File: src/rtl/mixer_pkg.sv
// rtl/mixer_pkg.sv - shared word format and scheduler state encodings for mixer_arb
package mixer_pkg;
  localparam int WORD_W   = 9;
  localparam int FLAG_BIT = 8;

  typedef enum logic [1:0] {
    IDLE  = 2'd0,
    XFER  = 2'd1,
    DRAIN = 2'd2
  } state_t;
endpackage

File: src/rtl/rr_pick.sv
// rtl/rr_pick.sv - combinational priority-class then round-robin selector
module rr_pick #(
  parameter int N  = 6,
  parameter int IW = (N > 1) ? $clog2(N) : 1
) (
  input  logic [N-1:0]  req,
  input  logic [N-1:0]  prio,
  input  logic [IW-1:0] ptr,
  output logic [N-1:0]  winner,
  output logic [IW-1:0] idx
);
  logic [N-1:0] cand;
  int           pos;

  always_comb begin
    cand   = (|(req & prio)) ? (req & prio) : req;
    winner = '0;
    idx    = '0;
    pos    = 0;
    // Walk from the farthest slot back toward ptr so the nearest requester wins last.
    for (int k = N - 1; k >= 0; k--) begin
      pos = int'(ptr) + k;
      if (pos >= N) pos = pos - N;
      if (cand[IW'(pos)]) begin
        winner = N'(1) << pos;
        idx    = IW'(pos);
      end
    end
  end
endmodule

File: src/rtl/mixer_arb.sv
// rtl/mixer_arb.sv - frame-granular scheduler sharing one output FIFO write port among input FIFOs
module mixer_arb
  import mixer_pkg::*;
#(
  parameter int NUM_PORTS     = 6,
  parameter int STALL_TIMEOUT = 1024,
  parameter int TMO_W         = 11
) (
  input  logic                          sys_clk,
  input  logic                          sys_rst,
  input  logic [WORD_W*NUM_PORTS-1:0]   port_dout,
  input  logic [NUM_PORTS-1:0]          port_empty,
  output logic [NUM_PORTS-1:0]          port_rd_en,
  input  logic [NUM_PORTS-1:0]          prio_en,
  output logic [WORD_W-1:0]             din,
  input  logic                          full,
  output logic                          wr_en,
  output logic [NUM_PORTS-1:0]          grant,
  output logic                          stall_err
);
  localparam int IW = (NUM_PORTS > 1) ? $clog2(NUM_PORTS) : 1;

  state_t               state, nstate;
  logic [IW-1:0]        gidx, rr_ptr, next_ptr, pick_idx;
  logic [NUM_PORTS-1:0] req, pick_oh;
  logic [WORD_W-1:0]    dout_arr [NUM_PORTS];
  logic [WORD_W-1:0]    word;
  logic [TMO_W-1:0]     wdog;
  logic                 seen_data, rd_d1;
  logic                 term_now, timeout, rd_any, wd_count;

  for (genvar i = 0; i < NUM_PORTS; i++) begin : g_split
    assign dout_arr[i] = port_dout[WORD_W*i +: WORD_W];
  end

  assign req      = ~port_empty;
  assign next_ptr = (gidx == IW'(NUM_PORTS - 1)) ? '0 : gidx + 1'b1;

  rr_pick #(.N(NUM_PORTS), .IW(IW)) u_pick (
    .req    (req),
    .prio   (prio_en),
    .ptr    (rr_ptr),
    .winner (pick_oh),
    .idx    (pick_idx)
  );

  always_ff @(posedge sys_clk or negedge sys_rst) begin
    if (!sys_rst) state <= IDLE;
    else          state <= nstate;
  end

  // Reads stop in the same cycle the terminator comes back, so no word of the next frame is taken.
  always_comb begin
    nstate   = state;
    word     = dout_arr[gidx];
    term_now = 1'b0;
    timeout  = 1'b0;
    rd_any   = 1'b0;
    wd_count = 1'b0;
    case (state)
      IDLE:  if (|req) nstate = XFER;
      XFER: begin
        term_now = rd_d1 & ~word[FLAG_BIT] & seen_data;
        wd_count = seen_data & port_empty[gidx];
        timeout  = wd_count & ~term_now & (wdog == TMO_W'(STALL_TIMEOUT - 1));
        rd_any   = ~port_empty[gidx] & ~full & ~term_now;
        if (term_now || timeout) nstate = DRAIN;
      end
      DRAIN: if (!rd_d1) nstate = IDLE;
      default: nstate = IDLE;
    endcase
    port_rd_en = rd_any ? grant : '0;
  end

  always_ff @(posedge sys_clk or negedge sys_rst) begin
    if (!sys_rst) begin
      grant     <= '0;
      gidx      <= '0;
      rr_ptr    <= '0;
      seen_data <= 1'b0;
      rd_d1     <= 1'b0;
      wdog      <= '0;
      din       <= '0;
      wr_en     <= 1'b0;
      stall_err <= 1'b0;
    end else begin
      rd_d1     <= rd_any;
      wr_en     <= rd_d1;
      stall_err <= timeout;
      if (rd_d1) din <= word;
      if (rd_any || state != XFER) wdog <= '0;
      else if (wd_count)           wdog <= wdog + 1'b1;
      case (state)
        IDLE:  if (|req) begin
          grant <= pick_oh;
          gidx  <= pick_idx;
        end
        XFER:  if (rd_d1 && word[FLAG_BIT]) seen_data <= 1'b1;
        DRAIN: if (!rd_d1) begin
          grant     <= '0;
          seen_data <= 1'b0;
          rr_ptr    <= next_ptr;
        end
        default: ;
      endcase
    end
  end
endmodule

File: config.mk
export PLATFORM = ihp-sg13g2
export DESIGN_NAME = mixer_arb
export DESIGN_NICKNAME = d
export VERILOG_FILES = /design/src/rtl/mixer_pkg.sv /design/src/rtl/rr_pick.sv /design/src/rtl/mixer_arb.sv
export SDC_FILE = /design/constraint.sdc
export NUM_CORES = 1
export LEC_CHECK = 0
export BUFFER_PORTS_ARGS = -buffer_cell sg13g2_buf_2
export CAP_MARGIN = 20
export CORE_ASPECT_RATIO = 0.9
export CORE_UTILIZATION = 50
export DETAILED_ROUTE_END_ITERATION = 12
export GPL_TIMING_DRIVEN = 0
export HOLD_SLACK_MARGIN = 0.05
export PLACE_DENSITY = 0.8
export SLEW_MARGIN = 20
export SYNTH_ARGS = -nofsm -noshare
export SYNTH_HDL_FRONTEND = slang
export SYNTH_SLANG_ARGS = --single-unit
File: constraint.sdc
create_clock -name sys_clk -period 2.75 [get_ports sys_clk]
set_input_delay 0.55 -clock sys_clk [delete_from_list [all_inputs] [get_ports sys_clk]]
set_output_delay 0.55 -clock sys_clk [all_outputs]
set_load 0.02 [all_outputs]
==> results of run 1 <==
-- state kept, by name, summed over array words and instances (netlist names) --
register   flops
rd_d1          1
stall_err      1
grant          6
din            9
state          2
rr_ptr         3
gidx           3
wr_en          1
seen_data      1
wdog          11
-- per-stage QoR --
step,cell area (µm²),power (µW),utilization [%],hold WS [ns]
floorplan,6520,2440,-,0.210
global placement,7290,2880,57.4,0.229
detailed placement,7540,3000,59.3,0.232
CTS,7680,3250,60.5,0.244
global route,7680,3490,60.5,0.250
finish,7680,3280,60.5,0.239
-- layout by cell type, fill, tap and decap left out, types with 4 or more instances in the layout --
cell type / n
sg13g2_xnor2_1: 7
sg13g2_dfrbpq_1: 38
sg13g2_o21ai_1: 38
sg13g2_nor3_1: 21
sg13g2_a22oi_1: 26
sg13g2_buf_2: 105
sg13g2_a21o_1: 10
sg13g2_and2_1: 16
sg13g2_nand2_1: 32
sg13g2_mux2_1: 18
sg13g2_nor4_1: 7
sg13g2_nand3_1: 22
sg13g2_nor2b_1: 13
sg13g2_or2_1: 4
sg13g2_a221oi_1: 15
sg13g2_a21oi_1: 35
sg13g2_xor2_1: 4
sg13g2_or3_1: 4
sg13g2_mux4_1: 10
sg13g2_nor2_1: 58
sg13g2_and3_1: 5
sg13g2_buf_4: 16
sg13g2_nand4_1: 4
sg13g2_nand2b_1: 13
sg13g2_buf_1: 54
sg13g2_nor2b_2: 4
sg13g2_inv_1: 19
-- per-layer routing --
layer | global-route usage [%] | part of all wire [%] | up-vias
Metal1 | - | - | 2015
Metal2 | 26.1 | 45 | 1950
Metal3 | 16.6 | 46 | 276
Metal4 | 0.0421 | 7.6 | 20
Metal5 | 0 | 0.90 | -
-- worst register-to-register path, stage delays in order (launching register included) --
cell and delay (ns):
sg13g2_dfrbpq_1 0.18, sg13g2_buf_2 0.09, sg13g2_buf_2 0.09, sg13g2_buf_1 0.17, sg13g2_buf_2 0.14, sg13g2_buf_1 0.17, sg13g2_a22oi_1 0.14, sg13g2_and2_1 0.14
sg13g2_a221oi_1 0.29, sg13g2_buf_2 0.16, sg13g2_buf_1 0.18, sg13g2_nor3_1 0.08, sg13g2_a221oi_1 0.12, sg13g2_a21oi_1 0.11, sg13g2_or3_1 0.14
-- worst max-delay path by stage --
stage                        startpoint                   end  slack, ns  depth (start not counted)
after global placement       prio_en[4]  grant[2]$_DFFE_PN0P_       0.44                         12
after detailed placement     prio_en[5]  grant[2]$_DFFE_PN0P_        0.1                         14
after floorplan           port_empty[1]         port_rd_en[0]       0.77                          6
after CTS                    prio_en[5]  grant[2]$_DFFE_PN0P_       0.31                         14
final                        prio_en[5]  grant[2]$_DFFE_PN0P_       0.26                         14
after global routing         prio_en[5]  grant[2]$_DFFE_PN0P_       0.16                         14
-- cell type report --
cell class | instances | area, µm² | share of cell area (%)
Timing Repair Buffer | 119 | 1020 | 13.3
Clock buffer | 9 | 131 | 1.70
Clock inverter | 2 | 10.9 | 0.142
Multi-Input combinational cell | 376 | 4070 | 53.0
Buffer | 50 | 499 | 6.50
Inverter | 17 | 92.5 | 1.21
Sequential cell | 38 | 1860 | 24.2
-- cells by family after synthesis --
kind of cell	after synthesis	share of synthesized area (%)
AND/OR/NAND/NOR	213	29.3
buffers and inverters	67	9.07
multiplexers	28	10.9
flip-flops	38	28.6
AO/OA/AOI/OAI	124	19.8
XOR/XNOR	11	2.45
-- where the power goes --
part	switching (µW)	internal, µW	total, µW
Clock	122	122	244
Combinational	1140	843	1990
Sequential	55.4	995	1050
Total	1320	1960	3280
==> results.rst, run 1 <==
.. list-table::
   :header-rows: 1

   * - Metric
     - Value
   * - Peak VDD IR
     - 13.9 mV
   * - Clock sink total
     - 38
   * - Detailed-routing iteration count for the pre-antenna-repair pass
     - 5
   * - Worst R2R Start
     - rr_ptr[0]$_DFFE_PN0P_
   * - Post-synthesis sequential element count
     - 38
   * - Area of the mapped netlist
     - 6520 µm²
   * - Cell count of the worst hold path
     - 0
   * - Share of post-route cells with drive strength above 1
     - 21.6%
   * - Remaining design rule violation count
     - 0
   * - Sum of overflow across all layers after global routing
     - 0
   * - Total Negative Setup Slacks
     - 0 ns
   * - Endpoint of the worst register-to-register path
     - grant[2]$_DFFE_PN0P_
   * - Pins over their fanout limit
     - 0
   * - Final antenna-violating net count
     - 0
   * - Full die area
     - 22300 µm²
   * - Fin. Hold Viols
     - 0
   * - TritonCTS Buffers
     - 9
   * - Clk root buf
     - sg13g2_buf_4
   * - Dominant cell by count in the synthesized netlist
     - sg13g2_nor2_1
   * - Wire length of the first global-routing pass
     - 27.0 mm
   * - Well-tap cell count
     - 0
   * - Standard cell core area
     - 12700 µm²
   * - Setup repair after global routing missed its margin
     - false
   * - Clock tree from TritonCTS
     - built
   * - Metal2 Wirelength
     - 7.87 mm
   * - Antenna violations before repair
     - 0
   * - Cell types with the highest counts after synthesis
     - sg13g2_nor2_1, sg13g2_dfrbpq_1, sg13g2_o21ai_1, sg13g2_a21oi_1, sg13g2_nand2_1
   * - Post-synth top flop
     - sg13g2_dfrbpq_1
   * - Post_cts resized
     - 0
   * - Layout Nets
     - 680
   * - Placed instance count
     - 600
   * - Routed len/inst
     - 28.4 µm
   * - Detailed-placement wirelength estimate
     - 14.3 mm
   * - Max-cap violations
     - 0
   * - Clock-pin slew of the registers on the worst-case setup and hold paths
     - 0.04 ns
   * - Area fraction of the dominant cell type after synthesis
     - 28.6%
   * - Area Overhead vs Synth
     - 17.8%
   * - Power density of the placed cells
     - 427 nW/µm²
   * - Last weighted congestion value of the routability-driven placer
     - 0.570
   * - Synth top area cells
     - sg13g2_dfrbpq_1, sg13g2_nor2_1, sg13g2_mux4_1, sg13g2_o21ai_1, sg13g2_mux2_1
   * - FF-to-FF setup slack
     - 0.45 ns
   * - Max Transition Viols Final
     - 0
   * - Most area-hungry cell type in the Yosys netlist
     - sg13g2_dfrbpq_1
   * - Worst slew pin tran
     - 0.367 ns
   * - Final clock period utilization by the worst path
     - 90.5%
   * - Post-CTS Hold Buffers
     - 0
   * - Register area share after synthesis
     - 28.6%
   * - Hold Crit Class
     - flop to flop
   * - Crit path buf inv count
     - 5
   * - Vias per cell
     - 6.97
   * - Delay of the slowest cell on the worst path
     - 0.29 ns
   * - Outcome
     - complete, no violations
   * - Warning count from the yosys run
     - 1
   * - Final setup violation count
     - 0
   * - Worst-Skew Late Latency
     - 0.21 ns
   * - Total routing usage reported by global routing
     - 10.4%
   * - Critical path endpoint category
     - flop
   * - Die height
     - 143 µm
   * - Post-layout minimum cycle time
     - 2.49 ns
   * - Diode insertion count for antenna repair
     - 0
   * - Worst EP arrival
     - 2.59 ns
   * - Horiz. Die Dim
     - 155 µm
   * - 1st-iter DRT viols
     - 432
   * - IO Count
     - 92
   * - Number of rows in the core area
     - 28
   * - Initial Utilization
     - 51.3%
   * - Master of the slowest instance on the critical path
     - sg13g2_a221oi_1
   * - Critical path cell sequence
     - buf_2 > nor2b_2 > nor4_2 > buf_8 > buf_1 > a22oi_1 > and2_1 > a221oi_1 > buf_2 > buf_1 > nor3_1 > a221oi_1 > a21oi_1 > or3_1
   * - Endpoint of the worst hold-timing path
     - wr_en$_DFF_PN0_
   * - Total Routed Length
     - 17.4 mm
   * - Fill count
     - 707
   * - Routed wire length on Metal4
     - 1.33 mm
   * - Count of mapped cells out of synthesis
     - 481
   * - Cell depth of the worst flop-to-flop path
     - 14
   * - Syn_nets
     - 550
   * - Largest delay share family, worst path
     - buffers and inverters
   * - Via count of the first global-routing pass
     - 4124
   * - Data required time at the worst endpoint
     - 2.85 ns
   * - Classification of the worst setup path
     - primary input to flop
   * - Post-CTS Setup Inserts
     - 0
   * - CP max FO
     - 8
   * - Number of buffers on the longest clock path
     - 2
   * - Number of unique standard cell types used by synthesis
     - 33
   * - Post-route clock skew
     - 0.00485 ns
   * - Maximum number of pins on one net before global-route repair
     - 9
   * - Type of origin of the critical path
     - primary input
   * - Average instance area after synthesis
     - 13.6 µm²
   * - Metal3 Wirelength
     - 8.00 mm
   * - Leak
     - 0.355 µW
   * - PortBufs
     - 85
   * - Source of the worst hold timing path
     - rd_d1$_DFF_PN0_
   * - Total via count after detailed routing
     - 4261
   * - Count of placed standard cells in the final layout, fillers left out
     - 611
   * - Slew headroom
     - 85.4%
   * - Post-route setup slack
     - 0.262 ns
   * - CTS H-Tree Depth
     - 3
   * - Fmax
     - 0.402 GHz
   * - Setup Slack @ Placement
     - 0.0977 ns
No activity file was read; power rests on OpenSTA's default activity.
==> run 2: changes to the inputs <==
--- a/config.mk
+++ b/config.mk
@@ -13,7 +13,7 @@
 export GPL_TIMING_DRIVEN = 0
 export HOLD_SLACK_MARGIN = 0.05
 export PLACE_DENSITY = 0.8
-export SLEW_MARGIN = 20
+export SLEW_MARGIN = 10
 export SYNTH_ARGS = -nofsm -noshare
 export SYNTH_HDL_FRONTEND = slang
 export SYNTH_SLANG_ARGS = --single-unit
==> constraint.sdc (replaced) <==
create_clock -name sys_clk -period 2.75 [get_ports sys_clk]
set_input_delay 0.825 -clock sys_clk [delete_from_list [all_inputs] [get_ports sys_clk]]
set_output_delay 0.825 -clock sys_clk [all_outputs]
set_load 0.02 [all_outputs]
==> run 2 against run 1 <==
Combinational power is essentially flat. Total power is 0.98% higher. Sequential cell count stayed put. First-iteration DRC count rose by 4.6%. Register-to-register slack gained 0.07 ns. Sequential share of layout area fell by 0.13 points. Routed wire length increased by 1.0%. Critical path type unchanged. Highest routed layer unchanged. Sequential power barely moved. Critical path depth unchanged.
==> results.rst, run 2 (synthesis gave the netlist of run 1 again) <==
.. list-table::
   :header-rows: 1

   * - Metric
     - Value
   * - Outcome
     - complete, no violations
   * - Post-layout minimum cycle time
     - 2.68 ns (+0.197 ns)
   * - Layout Nets
     - 685 (+0.74%)
   * - Remaining design rule violation count
     - 0 (unchanged)
   * - Share of post-route cells with drive strength above 1
     - 21.8% (+0.15 points)
   * - Placed instance count
     - 600 (unchanged)
   * - Metal3 Wirelength
     - 8.18 mm (+2.2%)
   * - IO Count
     - 92 (unchanged)
   * - Leading cell type in the layout, fill and taps excluded
     - sg13g2_buf_2
   * - Final setup violation count
     - 0 (unchanged)
   * - Final antenna-violating net count
     - 0 (unchanged)
   * - Post-route clock skew
     - 0.00515 ns (+0.000295 ns)
   * - Fin. Hold Viols
     - 0 (unchanged)
   * - Fmax
     - 0.372 GHz (-7.3%)
   * - PortBufs
     - 85 (unchanged)
   * - Master of the slowest instance on the critical path
     - sg13g2_a21oi_1
   * - Final clock period utilization by the worst path
     - 97.6% (+7.2 points)
   * - Endpoint of the worst register-to-register path
     - grant[2]$_DFFE_PN0P_
   * - Leak
     - 0.352 µW (-0.80%)
   * - Maximum number of pins on one net before global-route repair
     - 9 (unchanged)
   * - Sum of overflow across all layers after global routing
     - 0 (unchanged)
   * - Clock sink total
     - 38 (unchanged)
   * - Worst slew pin tran
     - 0.392 ns (+0.0256 ns)
   * - Last weighted congestion value of the routability-driven placer
     - 0.570 (unchanged)
   * - Area of the multi-input gates
     - 4070 µm² (unchanged)
   * - Top Registers
     - wdog: 11 flops, din: 9 flops, grant: 6 flops
   * - Clock-pin slew of the registers on the worst-case setup and hold paths
     - 0.04 ns (about the same)
   * - Data required time at the worst endpoint
     - 2.85 ns (about the same)
   * - Cell depth of the worst flop-to-flop path
     - 16 (+2)
   * - CP max FO
     - 8 (unchanged)
   * - Full die area
     - 22300 µm² (unchanged)
   * - Initial Utilization
     - 51.3% (unchanged)
   * - Reg area
     - 1860 µm² (unchanged)
   * - Leading cell types in the layout, fill and taps excluded
     - sg13g2_buf_2, sg13g2_nor2_1, sg13g2_buf_1, sg13g2_o21ai_1, sg13g2_dfrbpq_1
   * - Worst EP arrival
     - 2.79 ns (+0.20 ns)
   * - Delay of the slowest cell on the worst path
     - 0.27 ns (-0.02 ns)
   * - Final instance area
     - 7720 µm² (+0.52%)
   * - Hold Crit Class
     - flop to flop
   * - Detailed-routing iteration count for the pre-antenna-repair pass
     - 4 (-1)
   * - Count of placed standard cells in the final layout, fillers left out
     - 616 (+0.82%)
   * - Clock tree from TritonCTS
     - built
   * - Max-cap violations
     - 0 (unchanged)
   * - Setup repair after global routing missed its margin
     - true
   * - Metal2 Wirelength
     - 8.07 mm (+2.5%)
   * - Routed wire length on Metal4
     - 1.21 mm (-8.9%)
   * - Diode insertion count for antenna repair
     - 0 (unchanged)
   * - Standard cell core area
     - 12700 µm² (unchanged)
   * - Number of flip-flops under the largest register name
     - 11 (unchanged)
   * - Clk root buf
     - sg13g2_buf_4
   * - Worst-Skew Late Latency
     - 0.22 ns (about the same)
   * - Critical path endpoint category
     - flop
   * - Number of buffers on the longest clock path
     - 2 (unchanged)
   * - Setup Slack @ Placement
     - -0.177 ns (-0.275 ns)
   * - Die height
     - 143 µm (unchanged)
   * - FF-to-FF setup slack
     - 0.52 ns (+0.07 ns)
   * - Area Overhead vs Synth
     - 18.4%
   * - Fill count
     - 709 (+0.28%)
   * - Wire length of the first global-routing pass
     - 27.2 mm (+0.56%)
   * - Final Power
     - 3310 µW (+0.98%)
   * - Total via count after detailed routing
     - 4264 (+0.070%)
   * - Peak VDD IR
     - 13.9 mV (about the same)
   * - Type of origin of the critical path
     - primary input
   * - TritonCTS Buffers
     - 9 (unchanged)
   * - Power density of the placed cells
     - 429 nW/µm² (+0.46%)
   * - Routed len/inst
     - 28.5 µm (+0.19%)
   * - Max Transition Viols Final
     - 0 (unchanged)
   * - Detailed-placement wirelength estimate
     - 14.3 mm (unchanged)
   * - Worst setup path startpoint
     - prio_en[5]
   * - Worst R2R Start
     - rr_ptr[0]$_DFFE_PN0P_
   * - Horiz. Die Dim
     - 155 µm (unchanged)
   * - 1st-iter DRT viols
     - 452 (+4.6%)
   * - Total Routed Length
     - 17.5 mm (+1.0%)
   * - Termination of the worst setup path
     - grant[2]$_DFFE_PN0P_
   * - Post-route setup slack
     - 0.0654 ns (-0.197 ns)
   * - Well-tap cell count
     - 0 (unchanged)
   * - Placed cell area
     - 7540 µm² (unchanged)
   * - Most common cell on crit path
     - sg13g2_buf_2
   * - Vias per cell
     - 6.92 (-0.74%)
   * - Total routing usage reported by global routing
     - 10.5% (+0.063 points)
   * - Antenna violations before repair
     - 0 (unchanged)
   * - Pins over their fanout limit
     - 0 (unchanged)
   * - Post_cts resized
     - 0 (unchanged)
   * - CTS H-Tree Depth
     - 3 (unchanged)
   * - Via count of the first global-routing pass
     - 4140 (+0.39%)
   * - Register with the most flip-flops
     - wdog
   * - Critical path cell sequence
     - buf_2 > nor2b_2 > nor4_2 > buf_8 > buf_1 > a21oi_1 > nand3_1 > nand4_1 > buf_2 > buf_2 > buf_1 > mux2_1 > a21oi_1 > or3_1
   * - Classification of the worst setup path
     - primary input to flop
   * - Number of rows in the core area
     - 28 (unchanged)
   * - Slew headroom
     - 84.3% (-1.0 points)
==> run 2: cell count changes in the layout (fill, tap and decap cells not counted) <==
cell / before / now
sg13g2_buf_2: 105 / 107
sg13g2_buf_1: 54 / 57
==> run 2: area by class of cell <==
class / count / area share (%)
Multi-Input combinational cell: 376 / 52.7
Sequential cell: 38 / 24.1
Inverter: 17 / 1.20
Timing Repair Buffer: 124 / 13.7
Buffer: 50 / 6.46
Clock buffer: 9 / 1.69
Clock inverter: 2 / 0.141
==> run 2: worst min path at each step <==
stage | slack [ns] | startpoint | endpoint | cells past startpoint
3_3_place_gp | 0.23 | rd_d1$_DFF_PN0_ | wr_en$_DFF_PN0_ | 0
2_1_floorplan | 0.21 | rd_d1$_DFF_PN0_ | wr_en$_DFF_PN0_ | 0
6_report | 0.24 | rd_d1$_DFF_PN0_ | wr_en$_DFF_PN0_ | 0
3_5_place_dp | 0.23 | rd_d1$_DFF_PN0_ | wr_en$_DFF_PN0_ | 0
5_1_grt | 0.25 | rd_d1$_DFF_PN0_ | wr_en$_DFF_PN0_ | 0
4_1_cts | 0.24 | rd_d1$_DFF_PN0_ | wr_en$_DFF_PN0_ | 0
==> run 2: through the flow <==
step	hold slack [ns]	util (%)	setup TNS [ns]
final	0.243	60.8	0
after global routing	0.250	60.8	-0.220
after CTS	0.244	60.6	0
after detailed placement	0.232	59.3	-0.909
after global placement	0.229	57.4	-0.326
after floorplan	0.210	-	0
==> run 2: worst max-delay path: cells and delay by family <==
kind,cells,cell delay (ns)
AND/OR/NAND/NOR,5,0.72
buffers and inverters,6,0.72
AO/OA/AOI/OAI,2,0.34
multiplexers,1,0.16
==> run 2: power by group <==
part	internal, µW	switching, µW
logic	858	1160
registers	995	55.8
clock network	122	123
total	1970	1340
==> run 2: metal layers <==
| layer | up-vias | track usage, % | part of all wire [%] |
|---|---|---|---|
| Metal5 | - | 0 | 0.44 |
| Metal4 | 12 | 0.0421 | 6.9 |
| Metal3 | 252 | 16.6 | 47 |
| Metal2 | 1975 | 26.4 | 46 |
| Metal1 | 2025 | - | - |
==> run 2: timing repair <==
item	4_1_cts	5_1_grt
hold buffers	0	0
pin swaps	2	3
setup buffers	3	2
setup endpoints to repair	6	9
cloned	0	0
==> run 3: changes to the inputs <==
--- a/config.mk
+++ b/config.mk
@@ -12,6 +12,7 @@
 export DETAILED_ROUTE_END_ITERATION = 12
 export GPL_TIMING_DRIVEN = 0
 export HOLD_SLACK_MARGIN = 0.05
+export MAX_ROUTING_LAYER = Metal4
 export PLACE_DENSITY = 0.8
 export SLEW_MARGIN = 10
 export SYNTH_ARGS = -nofsm -noshare
==> run 3 against run 2 <==
Critical path depth is 6 lower. Sequential share of layout area stayed put. Total power hardly changed. Critical endpoint is now port_rd_en[4]. Fmax is 0.25% lower. Cell count stayed put. Die area stayed put. Sequential power hardly changed. Via count is 0.87% lower. Routed wire length hardly changed. Setup slack worse by 0.0067 ns. Clock power hardly changed. Critical path type is now primary input to output pin.
==> results.rst, run 3 (synthesis gave the netlist of run 1 again) <==
.. list-table::
   :header-rows: 1

   * - Metric
     - Value
   * - Outcome
     - complete, no violations
   * - TritonCTS Buffers
     - 9 (unchanged)
   * - Sum of overflow across all layers after global routing
     - 0 (unchanged)
   * - Data required time at the worst endpoint
     - 1.93 ns (-0.92 ns)
   * - Source of the worst hold timing path
     - rd_d1$_DFF_PN0_
   * - Post_cts resized
     - 0 (unchanged)
   * - Final setup violation count
     - 0 (unchanged)
   * - Register with the most flip-flops
     - wdog
   * - Post-route clock skew
     - 0.00570 ns (+0.000555 ns)
   * - Detailed-routing iteration count for the pre-antenna-repair pass
     - 5 (+1)
   * - Leading cell type in the layout, fill and taps excluded
     - sg13g2_buf_2
   * - Clock sink total
     - 38 (unchanged)
   * - Endpoint of the worst register-to-register path
     - grant[2]$_DFFE_PN0P_
   * - Clock-pin slew of the registers on the worst-case setup and hold paths
     - 0.04 ns (about the same)
   * - IO Count
     - 92 (unchanged)
   * - Via count of the first global-routing pass
     - 4153 (+0.31%)
   * - Max Transition Viols Final
     - 0 (unchanged)
   * - Standard cell core area
     - 12700 µm² (unchanged)
   * - Horiz. Die Dim
     - 155 µm (unchanged)
   * - Fmax
     - 0.372 GHz (-0.25%)
   * - Hold Crit Class
     - flop to flop
   * - Slew headroom
     - 85.0% (+0.67 points)
   * - Diode insertion count for antenna repair
     - 0 (unchanged)
   * - Clock tree from TritonCTS
     - built
   * - Full die area
     - 22300 µm² (unchanged)
   * - Number of buffers on the longest clock path
     - 2 (unchanged)
   * - Initial Utilization
     - 51.3% (unchanged)
   * - Post-CTS Hold Buffers
     - 0 (unchanged)
   * - Well-tap cell count
     - 0 (unchanged)
   * - Final Power
     - 3310 µW (about the same)
   * - CTS H-Tree Depth
     - 3 (unchanged)
   * - Cell depth of the worst flop-to-flop path
     - 16 (unchanged)
   * - Die height
     - 143 µm (unchanged)
   * - Fill count
     - 709 (unchanged)
   * - Vias per cell
     - 6.86 (-0.87%)
   * - Fin. Hold Viols
     - 0 (unchanged)
   * - 1st-iter DRT viols
     - 428 (-5.3%)
   * - Total Negative Setup Slacks
     - 0 ns (unchanged)
   * - Detailed-placement wirelength estimate
     - 14.3 mm (unchanged)
   * - Maximum number of pins on one net before global-route repair
     - 9 (unchanged)
   * - Worst R2R Start
     - rr_ptr[0]$_DFFE_PN0P_
   * - Worst EP arrival
     - 1.87 ns (-0.92 ns)
   * - Top Registers
     - wdog: 11 flops, din: 9 flops, grant: 6 flops
   * - Endpoint of the worst hold-timing path
     - wr_en$_DFF_PN0_
   * - Routed len/inst
     - 28.5 µm (about the same)
   * - Critical path endpoint category
     - output pin
   * - Cell count of the worst hold path
     - 0 (unchanged)
   * - Leak
     - 0.352 µW (unchanged)
   * - Power density of the placed cells
     - 429 nW/µm² (about the same)
   * - Number of flip-flops under the largest register name
     - 11 (unchanged)
   * - Final clock period utilization by the worst path
     - 97.9% (+0.24 points)
   * - Peak VDD IR
     - 13.9 mV (-0.26%)
   * - Worst-Skew Late Latency
     - 0.22 ns (about the same)
   * - Last weighted congestion value of the routability-driven placer
     - 0.713 (+25%)
   * - Share of post-route cells with drive strength above 1
     - 21.8% (unchanged)
   * - Setup repair after global routing missed its margin
     - true
   * - Pins over their fanout limit
     - 0 (unchanged)
   * - Layout Nets
     - 685 (unchanged)
   * - Final antenna-violating net count
     - 0 (unchanged)
   * - Wire length of the first global-routing pass
     - 27.3 mm (+0.32%)
   * - Total Routed Length
     - 17.5 mm (about the same)
   * - Post-layout minimum cycle time
     - 2.69 ns (+0.00672 ns)
   * - Classification of the worst setup path
     - primary input to output pin
   * - Placed instance count
     - 600 (unchanged)
   * - Clk root buf
     - sg13g2_buf_4
   * - Remaining design rule violation count
     - 0 (unchanged)
   * - Antenna violations before repair
     - 0 (unchanged)
   * - Final-layout worst hold slack
     - 0.243 ns (+0.000305 ns)
   * - CP max FO
     - 7 (-1)
   * - Total routing usage reported by global routing
     - 14.6% (+4.1 points)
   * - Max-cap violations
     - 0 (unchanged)
   * - PortBufs
     - 85 (unchanged)
   * - Total via count after detailed routing
     - 4227 (-0.87%)
   * - Type of origin of the critical path
     - primary input
   * - Area Overhead vs Synth
     - 18.4% (unchanged)
   * - FF-to-FF setup slack
     - 0.51 ns (about the same)
   * - Number of rows in the core area
     - 28 (unchanged)
   * - Count of placed standard cells in the final layout, fillers left out
     - 616 (unchanged)
   * - Util after Layout
     - 60.8% (unchanged)
   * - Leading cell types in the layout, fill and taps excluded
     - sg13g2_buf_2, sg13g2_nor2_1, sg13g2_buf_1, sg13g2_o21ai_1, sg13g2_dfrbpq_1
   * - Worst slew pin tran
     - 0.376 ns (-0.0169 ns)
run 3: cell counts in the layout (fill, tap and decap cells not counted):
No cell type changed its count.
run 3: where the power goes:
part	total (µW)	switching [µW]	internal [µW]
Combinational	2010	1160	858
Clock	246	123	122
Sequential	1050	55.8	995
run 3: worst max path at each step:
stage / start / to / slack (ns) / depth (start not counted)
finish: port_empty[1] / port_rd_en[4] / 0.06 / 8
global route: port_empty[1] / port_rd_en[2] / -0.04 / 8
CTS: prio_en[5] / grant[2]$_DFFE_PN0P_ / 0.04 / 14
detailed placement: prio_en[5] / grant[2]$_DFFE_PN0P_ / -0.18 / 14
global placement: port_empty[1] / port_rd_en[1] / -0.06 / 7
floorplan: port_empty[1] / port_rd_en[0] / 0.22 / 6
run 3: repair_timing:
| item | 4_1_cts | 5_1_grt |
|---|---|---|
| setup endpoints to repair | 6 | 9 |
| setup buffers | 3 | 2 |
| pin swaps | 2 | 3 |
run 3: worst max-delay path, stage by stage:
cell	delay, ns
sg13g2_buf_2	0.10
sg13g2_mux4_1	0.19
sg13g2_a22oi_1	0.15
sg13g2_inv_1	0.08
sg13g2_nor4_2	0.16
sg13g2_buf_2	0.15
sg13g2_and2_1	0.10
sg13g2_buf_2	0.10
run 3: final cells by class:
class | instances | area (µm²) | area share [%]
flip-flops and latches | 38 | 1860 | 24.1
inverters | 17 | 92.5 | 1.20
plain buffers | 50 | 499 | 6.46
repair buffers | 124 | 1060 | 13.7
multi-input cells | 376 | 4070 | 52.7
clock buffers | 9 | 131 | 1.69
clock inverters | 2 | 10.9 | 0.141
run 3: metrics by stage:
| step | instance area, µm² | worst slack [ns] |
|---|---|---|
| after detailed placement | 7540 | -0.177 |
| after global routing | 7720 | -0.0401 |
| after floorplan | 6520 | 0.215 |
| after CTS | 7700 | 0.0375 |
| final | 7720 | 0.0586 |
| after global placement | 7290 | -0.0551 |
run 3: layer usage:
layer	up-vias	part of all wire (%)	wire length [µm]	global-route usage [%]
Metal3	268	46	8150	16.6
Metal2	1938	46	8120	26.5
Metal5	-	0	0	-
Metal1	2021	-	-	-
Metal4	0	7.2	1260	0.0421
